File: src/rtl/bullet_hit_detector.sv
// Per-frame bullet/enemy collision scanner: snapshots positions on frame_tick,
// tests one (bullet, enemy) pair per clock and reports hits as one-cycle pulses.
module bullet_hit_detector #(
    parameter int unsigned BULLET_COUNT = 8,
    parameter int unsigned ENEMY_COUNT  = 4,
    parameter int unsigned BULLET_W     = 8,
    parameter int unsigned ENEMY_W      = 32,
    parameter int unsigned SCORE_W      = 16
) (
    input  logic                       clk25,
    input  logic                       rst,
    input  logic                       frame_tick,
    input  logic [10*BULLET_COUNT-1:0] bullet_x,
    input  logic [10*BULLET_COUNT-1:0] bullet_y,
    input  logic [BULLET_COUNT-1:0]    bullet_active,
    input  logic [10*ENEMY_COUNT-1:0]  enemy_x,
    input  logic [10*ENEMY_COUNT-1:0]  enemy_y,
    input  logic [ENEMY_COUNT-1:0]     enemy_alive,
    output logic [BULLET_COUNT-1:0]    bullet_hit,
    output logic [ENEMY_COUNT-1:0]     enemy_kill,
    output logic [SCORE_W-1:0]         score,
    output logic                       busy,
    output logic                       overrun
);

    localparam int unsigned PW  = 10;
    localparam int unsigned CW  = PW + 1;
    localparam int unsigned BW  = (BULLET_COUNT > 1) ? $clog2(BULLET_COUNT) : 1;
    localparam int unsigned EW  = (ENEMY_COUNT > 1) ? $clog2(ENEMY_COUNT) : 1;
    localparam int unsigned SW1 = SCORE_W + 1;

    typedef enum logic [1:0] {
        ST_IDLE,
        ST_SCAN,
        ST_REPORT
    } state_e;

    state_e                   state_q, state_d;
    logic [BW-1:0]            b_q, b_d;
    logic [EW-1:0]            e_q, e_d;
    logic [BULLET_COUNT-1:0]  pb_q, pb_d;
    logic [ENEMY_COUNT-1:0]   pe_q, pe_d;
    logic [BULLET_COUNT-1:0]  hit_q, hit_d;
    logic [ENEMY_COUNT-1:0]   kill_q, kill_d;
    logic [SCORE_W-1:0]       score_q, score_d;
    logic                     busy_q, busy_d;
    logic                     overrun_q, overrun_d;
    logic                     load_c;

    logic [PW-1:0]            sbx_q [BULLET_COUNT];
    logic [PW-1:0]            sby_q [BULLET_COUNT];
    logic [BULLET_COUNT-1:0]  sb_act_q;
    logic [PW-1:0]            sex_q [ENEMY_COUNT];
    logic [PW-1:0]            sey_q [ENEMY_COUNT];
    logic [ENEMY_COUNT-1:0]   se_alive_q;

    logic [CW-1:0]            bx_c, by_c, ex_c, ey_c;
    logic                     overlap_c;
    logic                     pair_hit_c;
    logic [SW1-1:0]           sum_c;

    // Frame snapshot, so live movement during a scan cannot disturb results
    always_ff @(posedge clk25 or posedge rst) begin
        if (rst) begin
            for (int i = 0; i < int'(BULLET_COUNT); i++) begin
                sbx_q[i] <= '0;
                sby_q[i] <= '0;
            end
            for (int i = 0; i < int'(ENEMY_COUNT); i++) begin
                sex_q[i] <= '0;
                sey_q[i] <= '0;
            end
            sb_act_q   <= '0;
            se_alive_q <= '0;
        end else if (load_c) begin
            for (int i = 0; i < int'(BULLET_COUNT); i++) begin
                sbx_q[i] <= bullet_x[10*i +: 10];
                sby_q[i] <= bullet_y[10*i +: 10];
            end
            for (int i = 0; i < int'(ENEMY_COUNT); i++) begin
                sex_q[i] <= enemy_x[10*i +: 10];
                sey_q[i] <= enemy_y[10*i +: 10];
            end
            sb_act_q   <= bullet_active;
            se_alive_q <= enemy_alive;
        end
    end

    always_ff @(posedge clk25 or posedge rst) begin
        if (rst) begin
            state_q   <= ST_IDLE;
            b_q       <= '0;
            e_q       <= '0;
            pb_q      <= '0;
            pe_q      <= '0;
            hit_q     <= '0;
            kill_q    <= '0;
            score_q   <= '0;
            busy_q    <= 1'b0;
            overrun_q <= 1'b0;
        end else begin
            state_q   <= state_d;
            b_q       <= b_d;
            e_q       <= e_d;
            pb_q      <= pb_d;
            pe_q      <= pe_d;
            hit_q     <= hit_d;
            kill_q    <= kill_d;
            score_q   <= score_d;
            busy_q    <= busy_d;
            overrun_q <= overrun_d;
        end
    end

    // Coordinates widened by one bit so box edges near 1023 cannot wrap
    always_comb begin
        bx_c = {1'b0, sbx_q[b_q]};
        by_c = {1'b0, sby_q[b_q]};
        ex_c = {1'b0, sex_q[e_q]};
        ey_c = {1'b0, sey_q[e_q]};
        overlap_c = (bx_c < ex_c + CW'(ENEMY_W)) && (ex_c < bx_c + CW'(BULLET_W)) &&
                    (by_c < ey_c + CW'(ENEMY_W)) && (ey_c < by_c + CW'(BULLET_W));
        pair_hit_c = sb_act_q[b_q] && se_alive_q[e_q] && !pb_q[b_q] && !pe_q[e_q] && overlap_c;
    end

    always_comb begin
        sum_c = {1'b0, score_q};
        for (int i = 0; i < int'(ENEMY_COUNT); i++) begin
            sum_c = sum_c + SW1'(pe_q[i]);
        end
    end

    always_comb begin
        state_d   = state_q;
        b_d       = b_q;
        e_d       = e_q;
        pb_d      = pb_q;
        pe_d      = pe_q;
        hit_d     = '0;
        kill_d    = '0;
        score_d   = score_q;
        overrun_d = overrun_q;
        load_c    = 1'b0;

        case (state_q)
            ST_IDLE: begin
                if (frame_tick) begin
                    load_c  = 1'b1;
                    pb_d    = '0;
                    pe_d    = '0;
                    b_d     = '0;
                    e_d     = '0;
                    state_d = ST_SCAN;
                end
            end
            ST_SCAN: begin
                if (frame_tick) begin
                    overrun_d = 1'b1;
                end
                if (pair_hit_c) begin
                    pb_d[b_q] = 1'b1;
                    pe_d[e_q] = 1'b1;
                end
                // Bullet index is major, enemy index minor
                if (e_q == EW'(ENEMY_COUNT - 1)) begin
                    e_d = '0;
                    if (b_q == BW'(BULLET_COUNT - 1)) begin
                        state_d = ST_REPORT;
                    end else begin
                        b_d = b_q + BW'(1);
                    end
                end else begin
                    e_d = e_q + EW'(1);
                end
            end
            ST_REPORT: begin
                if (frame_tick) begin
                    overrun_d = 1'b1;
                end
                hit_d   = pb_q;
                kill_d  = pe_q;
                score_d = sum_c[SCORE_W] ? '1 : sum_c[SCORE_W-1:0];
                state_d = ST_IDLE;
            end
            default: begin
                state_d = ST_IDLE;
            end
        endcase

        busy_d = (state_d != ST_IDLE);
    end

    assign bullet_hit = hit_q;
    assign enemy_kill = kill_q;
    assign score      = score_q;
    assign busy       = busy_q;
    assign overrun    = overrun_q;

endmodule

File: config.mk
export PLATFORM = asap7
export DESIGN_NAME = bullet_hit_detector
export DESIGN_NICKNAME = d
export VERILOG_FILES = /design/src/rtl/bullet_hit_detector.sv
export SDC_FILE = /design/constraint.sdc
export NUM_CORES = 1
export LEC_CHECK = 0
export CAP_MARGIN = 40
export CORE_AREA = 1 1 22.1 18.1
export CORNER = BC
export CTS_CLUSTER_DIAMETER = 15
export DETAILED_ROUTE_END_ITERATION = 10
export DIE_AREA = 0 0 23.1 19.1
export DONT_BUFFER_PORTS = 1
export PLACE_DENSITY_LB_ADDON = 0.15
export SETUP_SLACK_MARGIN = 40.0
export SLEW_MARGIN = 5
export SYNTH_ARGS = -nofsm -noshare
export SYNTH_HDL_FRONTEND = slang
export SYNTH_SLANG_ARGS = --single-unit
File: constraint.sdc
# times in ps, capacitances in fF
create_clock -name clk25 -period 1230 [get_ports clk25]
set_input_delay 369 -clock clk25 [delete_from_list [all_inputs] [get_ports clk25]]
set_output_delay 369 -clock clk25 [all_outputs]
set_load 10 [all_outputs]
### Yosys cells after proc, flatten, opt, wreduce, memory -nomap -nowiden

Cells that the tools add are included.
Widths: inputs -> output; s select.

* register bits after elaboration: 301
* input port bits: 255
* word-level logic and storage cells: 133

* add/subtract/negate cells: 10
* $lt $le $gt $ge: 10
* equality and inequality tests: 8
* mux-type cells: 46
* bitwise logic cells: 4
* reductions and logical operators: 19

Operators by type and width (count)
* $mux 10: 8
* $bmux 10 s3: 2
* $add 17x1->17: 3
* $lt 10x11->1: 4
* $bmux 10 s2: 2
* $mux 8: 3
* $add 10x4->11 const B: 2
* $add 10x6->11 const B: 2
* $add 16x1->17: 1
* $mux 16: 1
* $pmux 8 s2: 1
* $mux 4: 3
* $mux 2: 5
* $logic_and 1x1->1: 9
* $mux 3: 3
* $mux 1: 8
* $ne 2x2->1 const B: 4
* $or 8x8->8: 1
* $pmux 2 s2: 2
* $pmux 4 s2: 1
* $bmux 1 s3: 2
* $pmux 3 s2: 1
* $bmux 1 s2: 2
* $eq 2x2->1 const B: 2
* 22 further kinds: 25

### Logic depth before layout (Yosys ltp)

Gate-level depths: netlist (run 1).

* word-level depth: 12
* depth in mapped cells: 15

### Least setup slack after synthesis (run 1)

OpenSTA, ideal clock, no wires.

* path kind: input to register
* start point: input frame_tick
* end point: register pe_q[1]
* setup time: 14.7 ps
* arrival: 512.4 ps
* data required time: 1215.3 ps
* slack: 702.9 ps
* stages on the path: 7
* buffers on the path: 4
* cells stage by stage: OA21x2 -> BUFx2 -> NAND2x1 -> BUFx2 -> BUFx2 -> BUFx2 -> OA21x2

* longest elaborated chain between the ends: 2

RTL lines
* start, declared: line 12 `input logic frame_tick,`
* $ne 2x2->1 (no line)
* $reduce_and 3->1 (no line)
* end signal, assigned: line 106 `pe_q <= pe_d;`
* end, declared: line 42 `logic [ENEMY_COUNT-1:0] pe_q, pe_d;`

Every way passes these cells.
A chain may end at the register's enable or synchronous reset.

### Final worst setup path (run 1)

* start point: input frame_tick
* end point: register sbx_q[36] in the netlist's numbering

* longest elaborated chain between the ends: 2

RTL lines
* $mux 1: line 147 `if (frame_tick) begin`
* $mux 1: line 145 `case (state_q)`
* end signal, assigned by index: line 77 `sbx_q[i] <= bullet_x[10*i +: 10];`
* end, declared: line 50 `logic [PW-1:0] sbx_q [BULLET_COUNT];`

Every way passes these cells.

==> reports/summary.txt, run 1 <==
status - finished with violations
failing checks - slew limit
first-pass GRT wire length - 8.25 mm
CP delay by family, top - simple AND/OR/NAND/NOR gates
Mapped Cells - 1686
Max clock buf depth - 3
routability cong. - 0.586
die span in y - 19.1 um
Levels on crit path - 6
CP Cell Sequence - OA21x2, NAND2x2, BUFx16f, BUFx6f, NAND2x1, OA21x2
sequential area share after synthesis - 46.9%
post-route setup TNS - 0 ps
Die Width - 23.1 um
H-tree depth - 2
CP dominant cell by count - OA21x2
hold_buf cts - 0
Overflow after GRT - 0
worst-path maximum fanout - 107
Avg Inst Size Synth - 0.144 um2
final setup vio count - 0
share of layout cells above drive strength 1 - 28.6%
core area - 358 um2
DR iter-0 viols - 573
LEAKAGE - 0.129 uW
clk sink count - 301
CP startpoint kind - primary input
worst slack at placement - 519 ps
gr usage total - 14.7%
Critical-path top delay cell - NAND2x2
min-delay src - sey_q[36]
routed vias - 16.8k
Rows - 63
total wire length - 5.44 mm
die area - 441 um2
YS warnings - 1
Post-CTS Resized - 0
remaining antenna violation count - 0
max cap viols - 0
post-DP HPWL - 3.92 mm
post-CTS setup buffer count - 0
Worst R2R Path Depth - 7
DRC Markers - 0
f_max - 1.32 GHz
Worst EP arrival - 813 ps
Max-slew headroom - -15.3%
vias in the first global route - 15.0k
clk root buf - BUFx4
Area Growth Syn to Fin - 8.13%
Final Cycle Share - 61.6%
Max Clock Skew - 5.38 ps
Tmin final - 758 ps
via/cell ratio - 8.11
final count of pins violating max slew - 43
reg-to-reg slack, setup - 698 ps
post-route worst setup slack - 472 ps
CP Capture Type - register
FF-to-FF Start - state_q[0]
largest net degree at the start of global routing - 118
worst r2r dst - sbx_q[36]
PD cells - 9140 nW/um2
hold endpoint - sey_q[36]
Fin. Hold Viols - 0
Multi-input gate area - 112 um2
Reg area - 114 um2
Starting Density - 67.9%
CTS Buf Count - 35
Main synth FF type - DFFASRHQNx1
Least-Margin Pin Slew - 369 ps
slowest stage delay, CP - 80 ps
Syn Std Cell Area - 243 um2
asr flop ratio synth - 100%
routed len/inst - 2.62 um
Hold WC Path Type - reg2reg
WP data required - 1285 ps
total buffers and inverters traversed by the critical path - 2
clock transition at the registers of the reported paths - 12 ps
RSZ-0062 raised after global routing - false
number of fillers in the final layout - 1734
CTS tree - built
io pins - 285
NumNets Final - 2186
Worst VDD drop - 3.56 mV
diodes inserted - 0
Worst Hold Path Cells - 1
Pre-antenna DRT Iters - 4
worst skew pair latency - 72 ps
Netlist cell types - 48
kind of critical path - in2reg
number of port buffers - 0
#FFs+latches synth - 301
==> cell type report <==
| class | count | share of cell area (%) |
|---|---|---|
| inverters | 159 | 2.67 |
| well taps | 126 | 1.40 |
| flip-flops and latches | 301 | 43.4 |
| tie cells | 301 | 5.01 |
| clock buffers | 59 | 3.19 |
| repair buffers | 23 | 1.65 |
| multi-input cells | 1107 | 42.7 |
==> how the worst max path moves through the flow <==
stage	to	slack [ps]	startpoint
after floorplan	b_q[0]	286	rst
after global placement	sbx_q[23]	481	frame_tick
after detailed placement	sbx_q[45]	519	frame_tick
after CTS	sbx_q[45]	589	frame_tick
after global routing	sbx_q[30]	529	frame_tick
final	sbx_q[36]	472	frame_tick
==> cells by family (layout without fill, tap and decap cells) <==
family	Yosys count	in the layout	share of synthesized area, %
AOI/OAI and AO/OA	604	604	26.3
and+or+nand+nor	475	475	18.0
DFF	301	301	46.9
buffers and inverters	277	241	6.93
xor gates and xnor gates	22	22	1.46
adders and majority gates	6	6	0.414
other	1	301	0.0180
==> Yosys cell counts, types with 4 or more instances <==
cell	number	share of area, %
AND2x2	52	1.9
NAND2x1	229	8.2
INVx1	157	2.8
BUFx2	96	2.9
AND3x1	51	1.8
OA211x2	63	3.0
OR2x2	22	0.79
OR4x1	19	0.80
OA22x2	7	0.42
OA21x2	283	12
OAI22x1	6	0.36
AO21x1	168	6.0
AND4x1	20	0.84
DFFASRHQNx1	301	47
OAI21x1	9	0.43
BUFx3	11	0.40
AO221x1	20	1.2
AOI21x1	13	0.62
AOI211x1	4	0.29
AND5x2	4	0.48
NOR2x1	45	1.6
AO31x2	4	0.38
OR3x1	21	0.76
AO32x1	10	0.48
BUFx6f	6	0.36
XNOR2x2	19	1.3
AO22x1	4	0.22
==> placed cells by master (no fill, tap or decap), types with 4 or more instances in the layout <==
| cell | n |
|---|---|
| AO21x1 | 168 |
| OR4x1 | 19 |
| BUFx2 | 16 |
| AND5x2 | 4 |
| AND2x2 | 52 |
| AOI21x1 | 13 |
| BUFx16f | 7 |
| OA22x2 | 7 |
| OAI21x1 | 9 |
| AO32x1 | 10 |
| DFFASRHQNx1 | 301 |
| OR2x2 | 22 |
| BUFx8 | 37 |
| BUFx6f | 6 |
| BUFx4 | 5 |
| NAND2x1 | 228 |
| AND3x1 | 51 |
| XNOR2x2 | 19 |
| TIEHIx1 | 301 |
| AO31x2 | 4 |
| OA21x2 | 283 |
| AO22x1 | 4 |
| OAI22x1 | 6 |
| NOR2x1 | 45 |
| BUFx3 | 8 |
| OR3x1 | 21 |
| INVx1 | 156 |
| AO221x1 | 20 |
| OA211x2 | 63 |
| AND4x1 | 20 |
| AOI211x1 | 4 |
==> report_power, final <==
group / switching [uW] / internal, uW / leakage, uW
clock: 127 / 166 / 0.00694
sequential: 111 / 603 / 0.0361
combinational: 660 / 737 / 0.0863
==> metrics by stage <==
step           cell area [um2]  std cells  hold slack (ps)  total power (uW)  util (%)
2_1_floorplan              256       1986             37.9              2000         -
3_3_place_gp               251       2006             39.5              2070      70.2
3_5_place_dp               255       2017             39.8              2100      71.0
4_1_cts                    263       2076             40.5              2390      73.4
5_1_grt                    263       2076             41.2              2470      73.4
6_report                   263       2076             40.3              2400      73.4
==> flip-flops by register name, summed over array words and instances (netlist names) <==
signal and cells:
b_q 3, bullet_hit 8, busy 1, e_q 2, enemy_kill 4, overrun 1, pb_q 8, pe_q 4
sb_act_q 8, sbx_q 80, sby_q 80, score 16, se_alive_q 4, sex_q 40, sey_q 40, state_q 2
==> per-layer routing <==
layer | wire, um | part of all wire [%] | track usage (%) | vias to the layer above
M1 | - | - | - | 5933
M2 | 1680 | 31 | 32.7 | 9145
M3 | 2470 | 45 | 27.4 | 1471
M4 | 911 | 17 | 7.20 | 278
M5 | 384 | 7.1 | 5.92 | 2
M6 | 0 | 0 | 0 | 0
M7 | 0 | 0 | 0 | -
No activity file was read; power rests on OpenSTA's default activity.
==> run 2: changes to the inputs <==
--- a/config.mk
+++ b/config.mk
@@ -6,11 +6,11 @@
 export NUM_CORES = 1
 export LEC_CHECK = 0
 export CAP_MARGIN = 40
-export CORE_AREA = 1 1 22.1 18.1
+export CORE_AREA = 1 1 24 19.7
 export CORNER = BC
 export CTS_CLUSTER_DIAMETER = 15
 export DETAILED_ROUTE_END_ITERATION = 10
-export DIE_AREA = 0 0 23.1 19.1
+export DIE_AREA = 0 0 25 20.7
 export DONT_BUFFER_PORTS = 1
 export PLACE_DENSITY_LB_ADDON = 0.15
 export SETUP_SLACK_MARGIN = 40.0
==> constraint.sdc (replaced) <==
# times in ps, capacitances in fF
create_clock -name clk25 -period 680 [get_ports clk25]
set_input_delay 204 -clock clk25 [delete_from_list [all_inputs] [get_ports clk25]]
set_output_delay 204 -clock clk25 [all_outputs]
set_load 10 [all_outputs]
==> run 2 against run 1 <==
The run now ends clean. Register-to-register slack got worse by 490 ps. Setup slack got worse by 260 ps. Design area decreased by 0.92%. Die area increased by 17%.
==> reports/summary.txt, run 2 (synthesized netlist as in run 1, its figures left out) <==
Least-Margin Pin Slew - 238 ps (-131 ps)
io pins - 285 (unchanged)
fin util - 61.8% (-12 points)
Fin. Hold Viols - 0 (unchanged)
Pre-antenna DRT Iters - 4 (unchanged)
max cap viols - 0 (unchanged)
slowest stage delay, CP - 62 ps (-18 ps)
kind of critical path - reg2reg
routability cong. - 0.593 (+1.1%)
first-pass GRT wire length - 8.53 mm (+3.3%)
remaining antenna violation count - 0 (unchanged)
via/cell ratio - 8.18 (+0.92%)
die span in y - 20.7 um (+8.4%)
hold_buf cts - 0 (unchanged)
M2 Use GR - 30.4% (-2.3 points)
Max-slew headroom - 25.7% (+41 points)
CTS tree - built
Post-CTS Resized - 0 (unchanged)
Tmin final - 472 ps
Overflow after GRT - 0 (unchanged)
die area - 518 um2 (+17%)
total buffers and inverters traversed by the critical path - 2 (unchanged)
CTS Buf Count - 16 (-54%)
most frequent cells in the layout - DFFASRHQNx1, TIEHIx1, OA21x2
post-CTS setup buffer count - 0 (unchanged)
Die Width - 25 um (+8.2%)
CP delay by family, top - simple AND/OR/NAND/NOR gates
post-route setup TNS - 0 ps (unchanged)
clk sink count - 301 (unchanged)
M4 global-route usage - 4.76% (-2.4 points)
Worst VDD drop - 5.54 mV (+56%)
share of layout cells above drive strength 1 - 27.6% (-1.0 points)
CP Capture Type - register
f_max - 2.12 GHz
Min Hold Slack - 40.1 ps (-0.297 ps)
clk root buf - BUFx8
DR iter-0 viols - 524 (-8.6%)
Rows - 68 (+7.9%)
biggest regs - sbx_q (80), sby_q (80)
routed vias - 16.8k (+0.095%)
Area Growth Syn to Fin - 7.14%
CP startpoint kind - register
NumNets Final - 2172 (-0.64%)
RSZ-0062 raised after global routing - false
Worst EP arrival - 522 ps (-290 ps)
WP data required - 731 ps (-554 ps)
worst-path maximum fanout - 44 (-59%)
post-route worst setup slack - 208 ps (-264 ps)
Hold WC Path Type - reg2reg
Final Cycle Share - 69.4%
routed len/inst - 2.76 um (+5.5%)
final count of pins violating max slew - 0 (-100%)
core area - 421 um2 (+18%)
CP Cell Sequence - BUFx3, INVx2, AND2x2, AO221x1, NOR2x1, AND5x2, XNOR2x2, AOI22x1, OR4x1, AND5x2, AND5x1, OA21x2
status - finished clean
largest net degree at the start of global routing - 95 (-19%)
CP dominant cell by count - AND5x2
Starting Density - 57.7% (-10 points)
final setup vio count - 0 (unchanged)
Critical-path top delay cell - INVx2
reg-to-reg slack, setup - 208 ps (-490 ps)
DRC Markers - 0 (unchanged)
Max Clock Skew - 6.36 ps (+0.979 ps)
vias in the first global route - 14.9k (-0.87%)
GR peak layer - M2
diodes inserted - 0 (unchanged)
PD cells - 16400 nW/um2 (+80%)
total wire length - 5.69 mm (+4.6%)
GR Util M3 - 24.3% (-3.1 points)
worst slack at placement - 200 ps (-319 ps)
number of port buffers - 0 (unchanged)
post-DP HPWL - 4.16 mm (+6.0%)
Max clock buf depth - 3 (unchanged)
H-tree depth - 1 (-1)
worst skew pair latency - 68 ps (-4 ps)
LEAKAGE - 0.128 uW (-0.86%)
gr usage total - 13.0% (-1.7 points)
clock transition at the registers of the reported paths - 14 ps (about the same)
==> run 2: cell count changes in the layout (fill, tap and decap cells not counted), sizes merged <==
cell,delta
BUF,-30
INV,+3
==> run 2: worst paths after layout <==
check	end	from	cells past startpoint
max in group asynchronous	sby_q[27]	rst	2
hold reg to reg	sey_q[35]	sey_q[35]	1
setup reg to reg	pb_q[5]	b_q[1]	12
min in group asynchronous	sex_q[30]	rst	1
setup / recovery	pb_q[5]	b_q[1]	12
hold / removal	sey_q[35]	sey_q[35]	1
==> run 2: final cells by class <==
type	count	area, um2
clock buffer	24	5.95
clock inverter	3	0.219
fill	2233	161
inverter	159	7.06
multi-input combinational	1107	112
sequential	301	114
tap	136	3.97
tie	301	13.2
timing repair buffer	28	3.82
==> run 2: report_power, final <==
part	switching, uW	total, uW	internal (uW)
combinational	1210	2530	1320
clock	228	472	244
sequential	196	1290	1090
total	1640	4280	2650
==> run 2: worst reg2reg max path: cells and delay by family (launching register included) <==
kind	cells	stage delay [ps]
and+or+nand+nor	6	202
AOI/OAI and AO/OA	3	63
buffers and inverters	2	119
DFF	1	43
xor gates and xnor gates	1	30
==> run 2: per-layer routing <==
layer | share of wire [%] | wire length (um)
M7 | 0 | 0
M6 | 0 | 0
M5 | 7.2 | 407
M4 | 14 | 774
M3 | 46 | 2600
M2 | 34 | 1910
==> run 2: metrics by stage <==
stage / total power [uW] / cells / cell area, um2
final: 4280 / 2059 / 260
after global placement: 3770 / 2029 / 254
after CTS: 4270 / 2057 / 260
after global routing: 4410 / 2059 / 260
after floorplan: 3610 / 1986 / 256
after detailed placement: 3790 / 2030 / 254
==> run 3: changes to the inputs <==
--- a/config.mk
+++ b/config.mk
@@ -5,12 +5,13 @@
 export SDC_FILE = /design/constraint.sdc
 export NUM_CORES = 1
 export LEC_CHECK = 0
+export ABC_AREA = 1
 export CAP_MARGIN = 40
-export CORE_AREA = 1 1 24 19.7
+export CORE_AREA = 1 1 24 19.6
 export CORNER = BC
 export CTS_CLUSTER_DIAMETER = 15
 export DETAILED_ROUTE_END_ITERATION = 10
-export DIE_AREA = 0 0 25 20.7
+export DIE_AREA = 0 0 25 20.6
 export DONT_BUFFER_PORTS = 1
 export PLACE_DENSITY_LB_ADDON = 0.15
 export SETUP_SLACK_MARGIN = 40.0
==> constraint.sdc (replaced) <==
# times in ps, capacitances in fF
create_clock -name clk25 -period 455 [get_ports clk25]
set_input_delay 136.5 -clock clk25 [delete_from_list [all_inputs] [get_ports clk25]]
set_output_delay 136.5 -clock clk25 [all_outputs]
set_load 10 [all_outputs]
==> run 3 against run 2 <==
Clock-buffer cell count decreased by 4. Core utilization increased by 5.8 points. Synthesized area increased by 9.9%. Global-route usage increased by 0.49 points. Critical endpoint is now pb_q[0]. Largest cell class is now multi-input combinational cells.
==> reports/summary.txt, run 3 <==
largest net degree at the start of global routing - 88 (-7.4%)
core area - 421 um2 (unchanged)
FF-to-FF Start - b_q[0]
Rows - 68 (unchanged)
Die Width - 25 um (unchanged)
most common cell after layout, fill and taps aside - NOR2x1
first-pass GRT wire length - 8.82 mm (+3.5%)
reg-to-reg slack, setup - 43 ps (-166 ps)
hold_buf cts - 0 (unchanged)
Worst VDD drop - 9.30 mV (+68%)
clock transition at the registers of the reported paths - 16 ps (+3 ps)
list of most frequent post-synthesis cells - NOR2x1, DFFASRHQNx1, AO21x1
Post-Layout Cell Count - 2351 (+14%)
Least-Margin Pin Slew - 192 ps (-45.4 ps)
gr usage total - 13.5% (+0.49 points)
synth top area cells - DFFASRHQNx1, NOR2x1, AO21x1
Starting Density - 63.4% (+5.7 points)
RSZ-0062 raised after global routing - false
clk sink count - 301 (unchanged)
vias in the first global route - 15.8k (+6.1%)
H-tree depth - 1 (unchanged)
CTS tree - built
CP startpoint kind - register
max cap viols - 0 (unchanged)
#FFs+latches synth - 301 (unchanged)
CP Capture Type - register
Worst R2R Path Depth - 20 (+8)
Worst EP arrival - 464 ps (-59 ps)
worst-path maximum fanout - 43 (-2.3%)
Hold WC Path Type - reg2reg
post-DP HPWL - 4.47 mm (+7.5%)
Avg Inst Size Synth - 0.137 um2 (-5.0%)
clk root buf - BUFx8
final count of pins violating max slew - 0 (unchanged)
die span in y - 20.6 um (-0.48%)
share of layout cells above drive strength 1 - 9.71% (-18 points)
placed insts - 2320 (+14%)
routability cong. - 0.591 (-0.30%)
largest area contributor in the netlist - DFFASRHQNx1
remaining antenna violation count - 0 (unchanged)
DRC Markers - 0 (unchanged)
YS warnings - 1 (unchanged)
CTS Buf Count - 16 (unchanged)
Syn Std Cell Area - 267 um2 (+9.9%)
number of port buffers - 0 (unchanged)
Area Growth Syn to Fin - 6.70%
via/cell ratio - 7.55 (-7.7%)
Tmin final - 412 ps (-59.5 ps)
Max Clock Skew - 8.94 ps (+2.58 ps)
CP endpoint - pb_q[0]
most frequent cells in the layout - NOR2x1, DFFASRHQNx1, TIEHIx1
NumNets Final - 2464 (+13%)
total wire length - 5.88 mm (+3.3%)
Final Cycle Share - 90.6% (+21 points)
f_max - 2.42 GHz (+14%)
LEAKAGE - 0.134 uW (+4.6%)
asr flop ratio synth - 100% (unchanged)
post-route setup TNS - 0 ps (unchanged)
worst skew pair latency - 70 ps (+2 ps)
routed len/inst - 2.50 um (-9.5%)
Mapped Cells - 1950 (+16%)
Netlist cell types - 42 (-13%)
Max-slew headroom - 39.9% (+14 points)
Overflow after GRT - 0 (unchanged)
sequential area share after synthesis - 42.7% (-4.2 points)
worst setup path start - b_q[0]
kind of critical path - reg2reg
Pre-antenna DRT Iters - 6 (+2)
status - finished clean
die area - 515 um2 (-0.48%)
Max clock buf depth - 3 (unchanged)
fin util - 67.7% (+5.8 points)
Main synth FF type - DFFASRHQNx1
io pins - 285 (unchanged)
diodes inserted - 0 (unchanged)
PD cells - 25400 nW/um2 (+55%)
Fin. Hold Viols - 0 (unchanged)
WP data required - 506 ps (-224 ps)
final setup vio count - 0 (unchanged)
DR iter-0 viols - 520 (-0.76%)
Min Hold Slack - 37.5 ps (-2.55 ps)
routed vias - 17.8k (+5.4%)
worst r2r dst - pb_q[0]
number of fillers in the final layout - 2223 (-0.45%)
count leader, synth - NOR2x1
post-synth top area share - 42.7% (-4.2 points)
biggest regs - sbx_q (80), sby_q (80)
==> run 3: repair_timing <==
item,in CTS,in global routing
gates resized for setup,0,3
setup buffers,1,2
setup endpoints to repair,1,12
pin swaps,1,1
hold endpoints to repair,0,0
gates cloned,0,1
==> run 3: layout make-up <==
cell class	count	area (um2)	share of cell area, %
repair buffers	42	4.81	1.69
well taps	136	3.97	1.39
clock inverters	7	1.09	0.384
inverters	221	10.1	3.54
flip-flops and latches	301	114	40.0
clock buffers	20	5.50	1.93
tie cells	301	13.2	4.62
multi-input cells	1323	132	46.4
==> run 3: through the flow <==
step	power [uW]	instance area [um2]	setup WS (ps)
2_1_floorplan	6170	280	116
3_3_place_gp	6440	278	42.9
3_5_place_dp	6500	278	38.1
4_1_cts	7210	284	43.4
5_1_grt	7490	285	38.7
6_report	7250	285	42.5
==> run 3: logic make-up (layout without fill, tap and decap cells) <==
logic type	count (synthesis)	after routing	synth area share (%)
AND/OR/NAND/NOR	716	716	25.1
AO/OA/AOI/OAI	574	574	22.3
buffers and inverters	325	290	7.80
flip-flops	301	301	42.7
XOR/XNOR	28	28	1.70
adder cells (fa/ha/maj)	5	5	0.327
other	1	301	0.0164
==> run 3: power by group <==
group / internal, uW / switching [uW] / total [uW]
logic: 1830 / 2600 / 4430
clock network: 350 / 359 / 709
registers: 1650 / 453 / 2100
==> run 3: worst max-delay path, stage by stage, from the launching register on <==
cell         delay [ps]
DFFASRHQNx1          40
BUFx3                19
BUFx3                17
BUFx16f              17
NOR2x1               25
OAI21x1              15
AOI21x1              15
NOR2x2               18
NOR2x2               18
NAND3x2              23
NOR2x2               17
NAND3x1              19
OAI21x1              14
NOR2x1               18
NAND2x1              10
NAND2x1               9
NOR2x1                9
AOI21x1              21
BUFx6f               24
NAND2x1               9
NAND2x1              11
==> run 3: worst min-delay path by stage <==
stage | depth (start not counted) | slack, ps | start | to
after global routing | 1 | 39 | score[15] | score[15]
after global placement | 1 | 37 | score[15] | score[15]
final | 1 | 38 | score[15] | score[15]
after detailed placement | 1 | 37 | score[15] | score[15]
after CTS | 1 | 38 | score[15] | score[15]
after floorplan | 1 | 36 | overrun | overrun
==> run 3: routing by layer <==
metal	global-route usage [%]	wire length [um]	part of all wire [%]
M4	4.90	823	14
M6	0	0	0
M5	5.01	375	6.4
M2	33.1	2050	35
M7	0	0	0
M3	24.4	2630	45
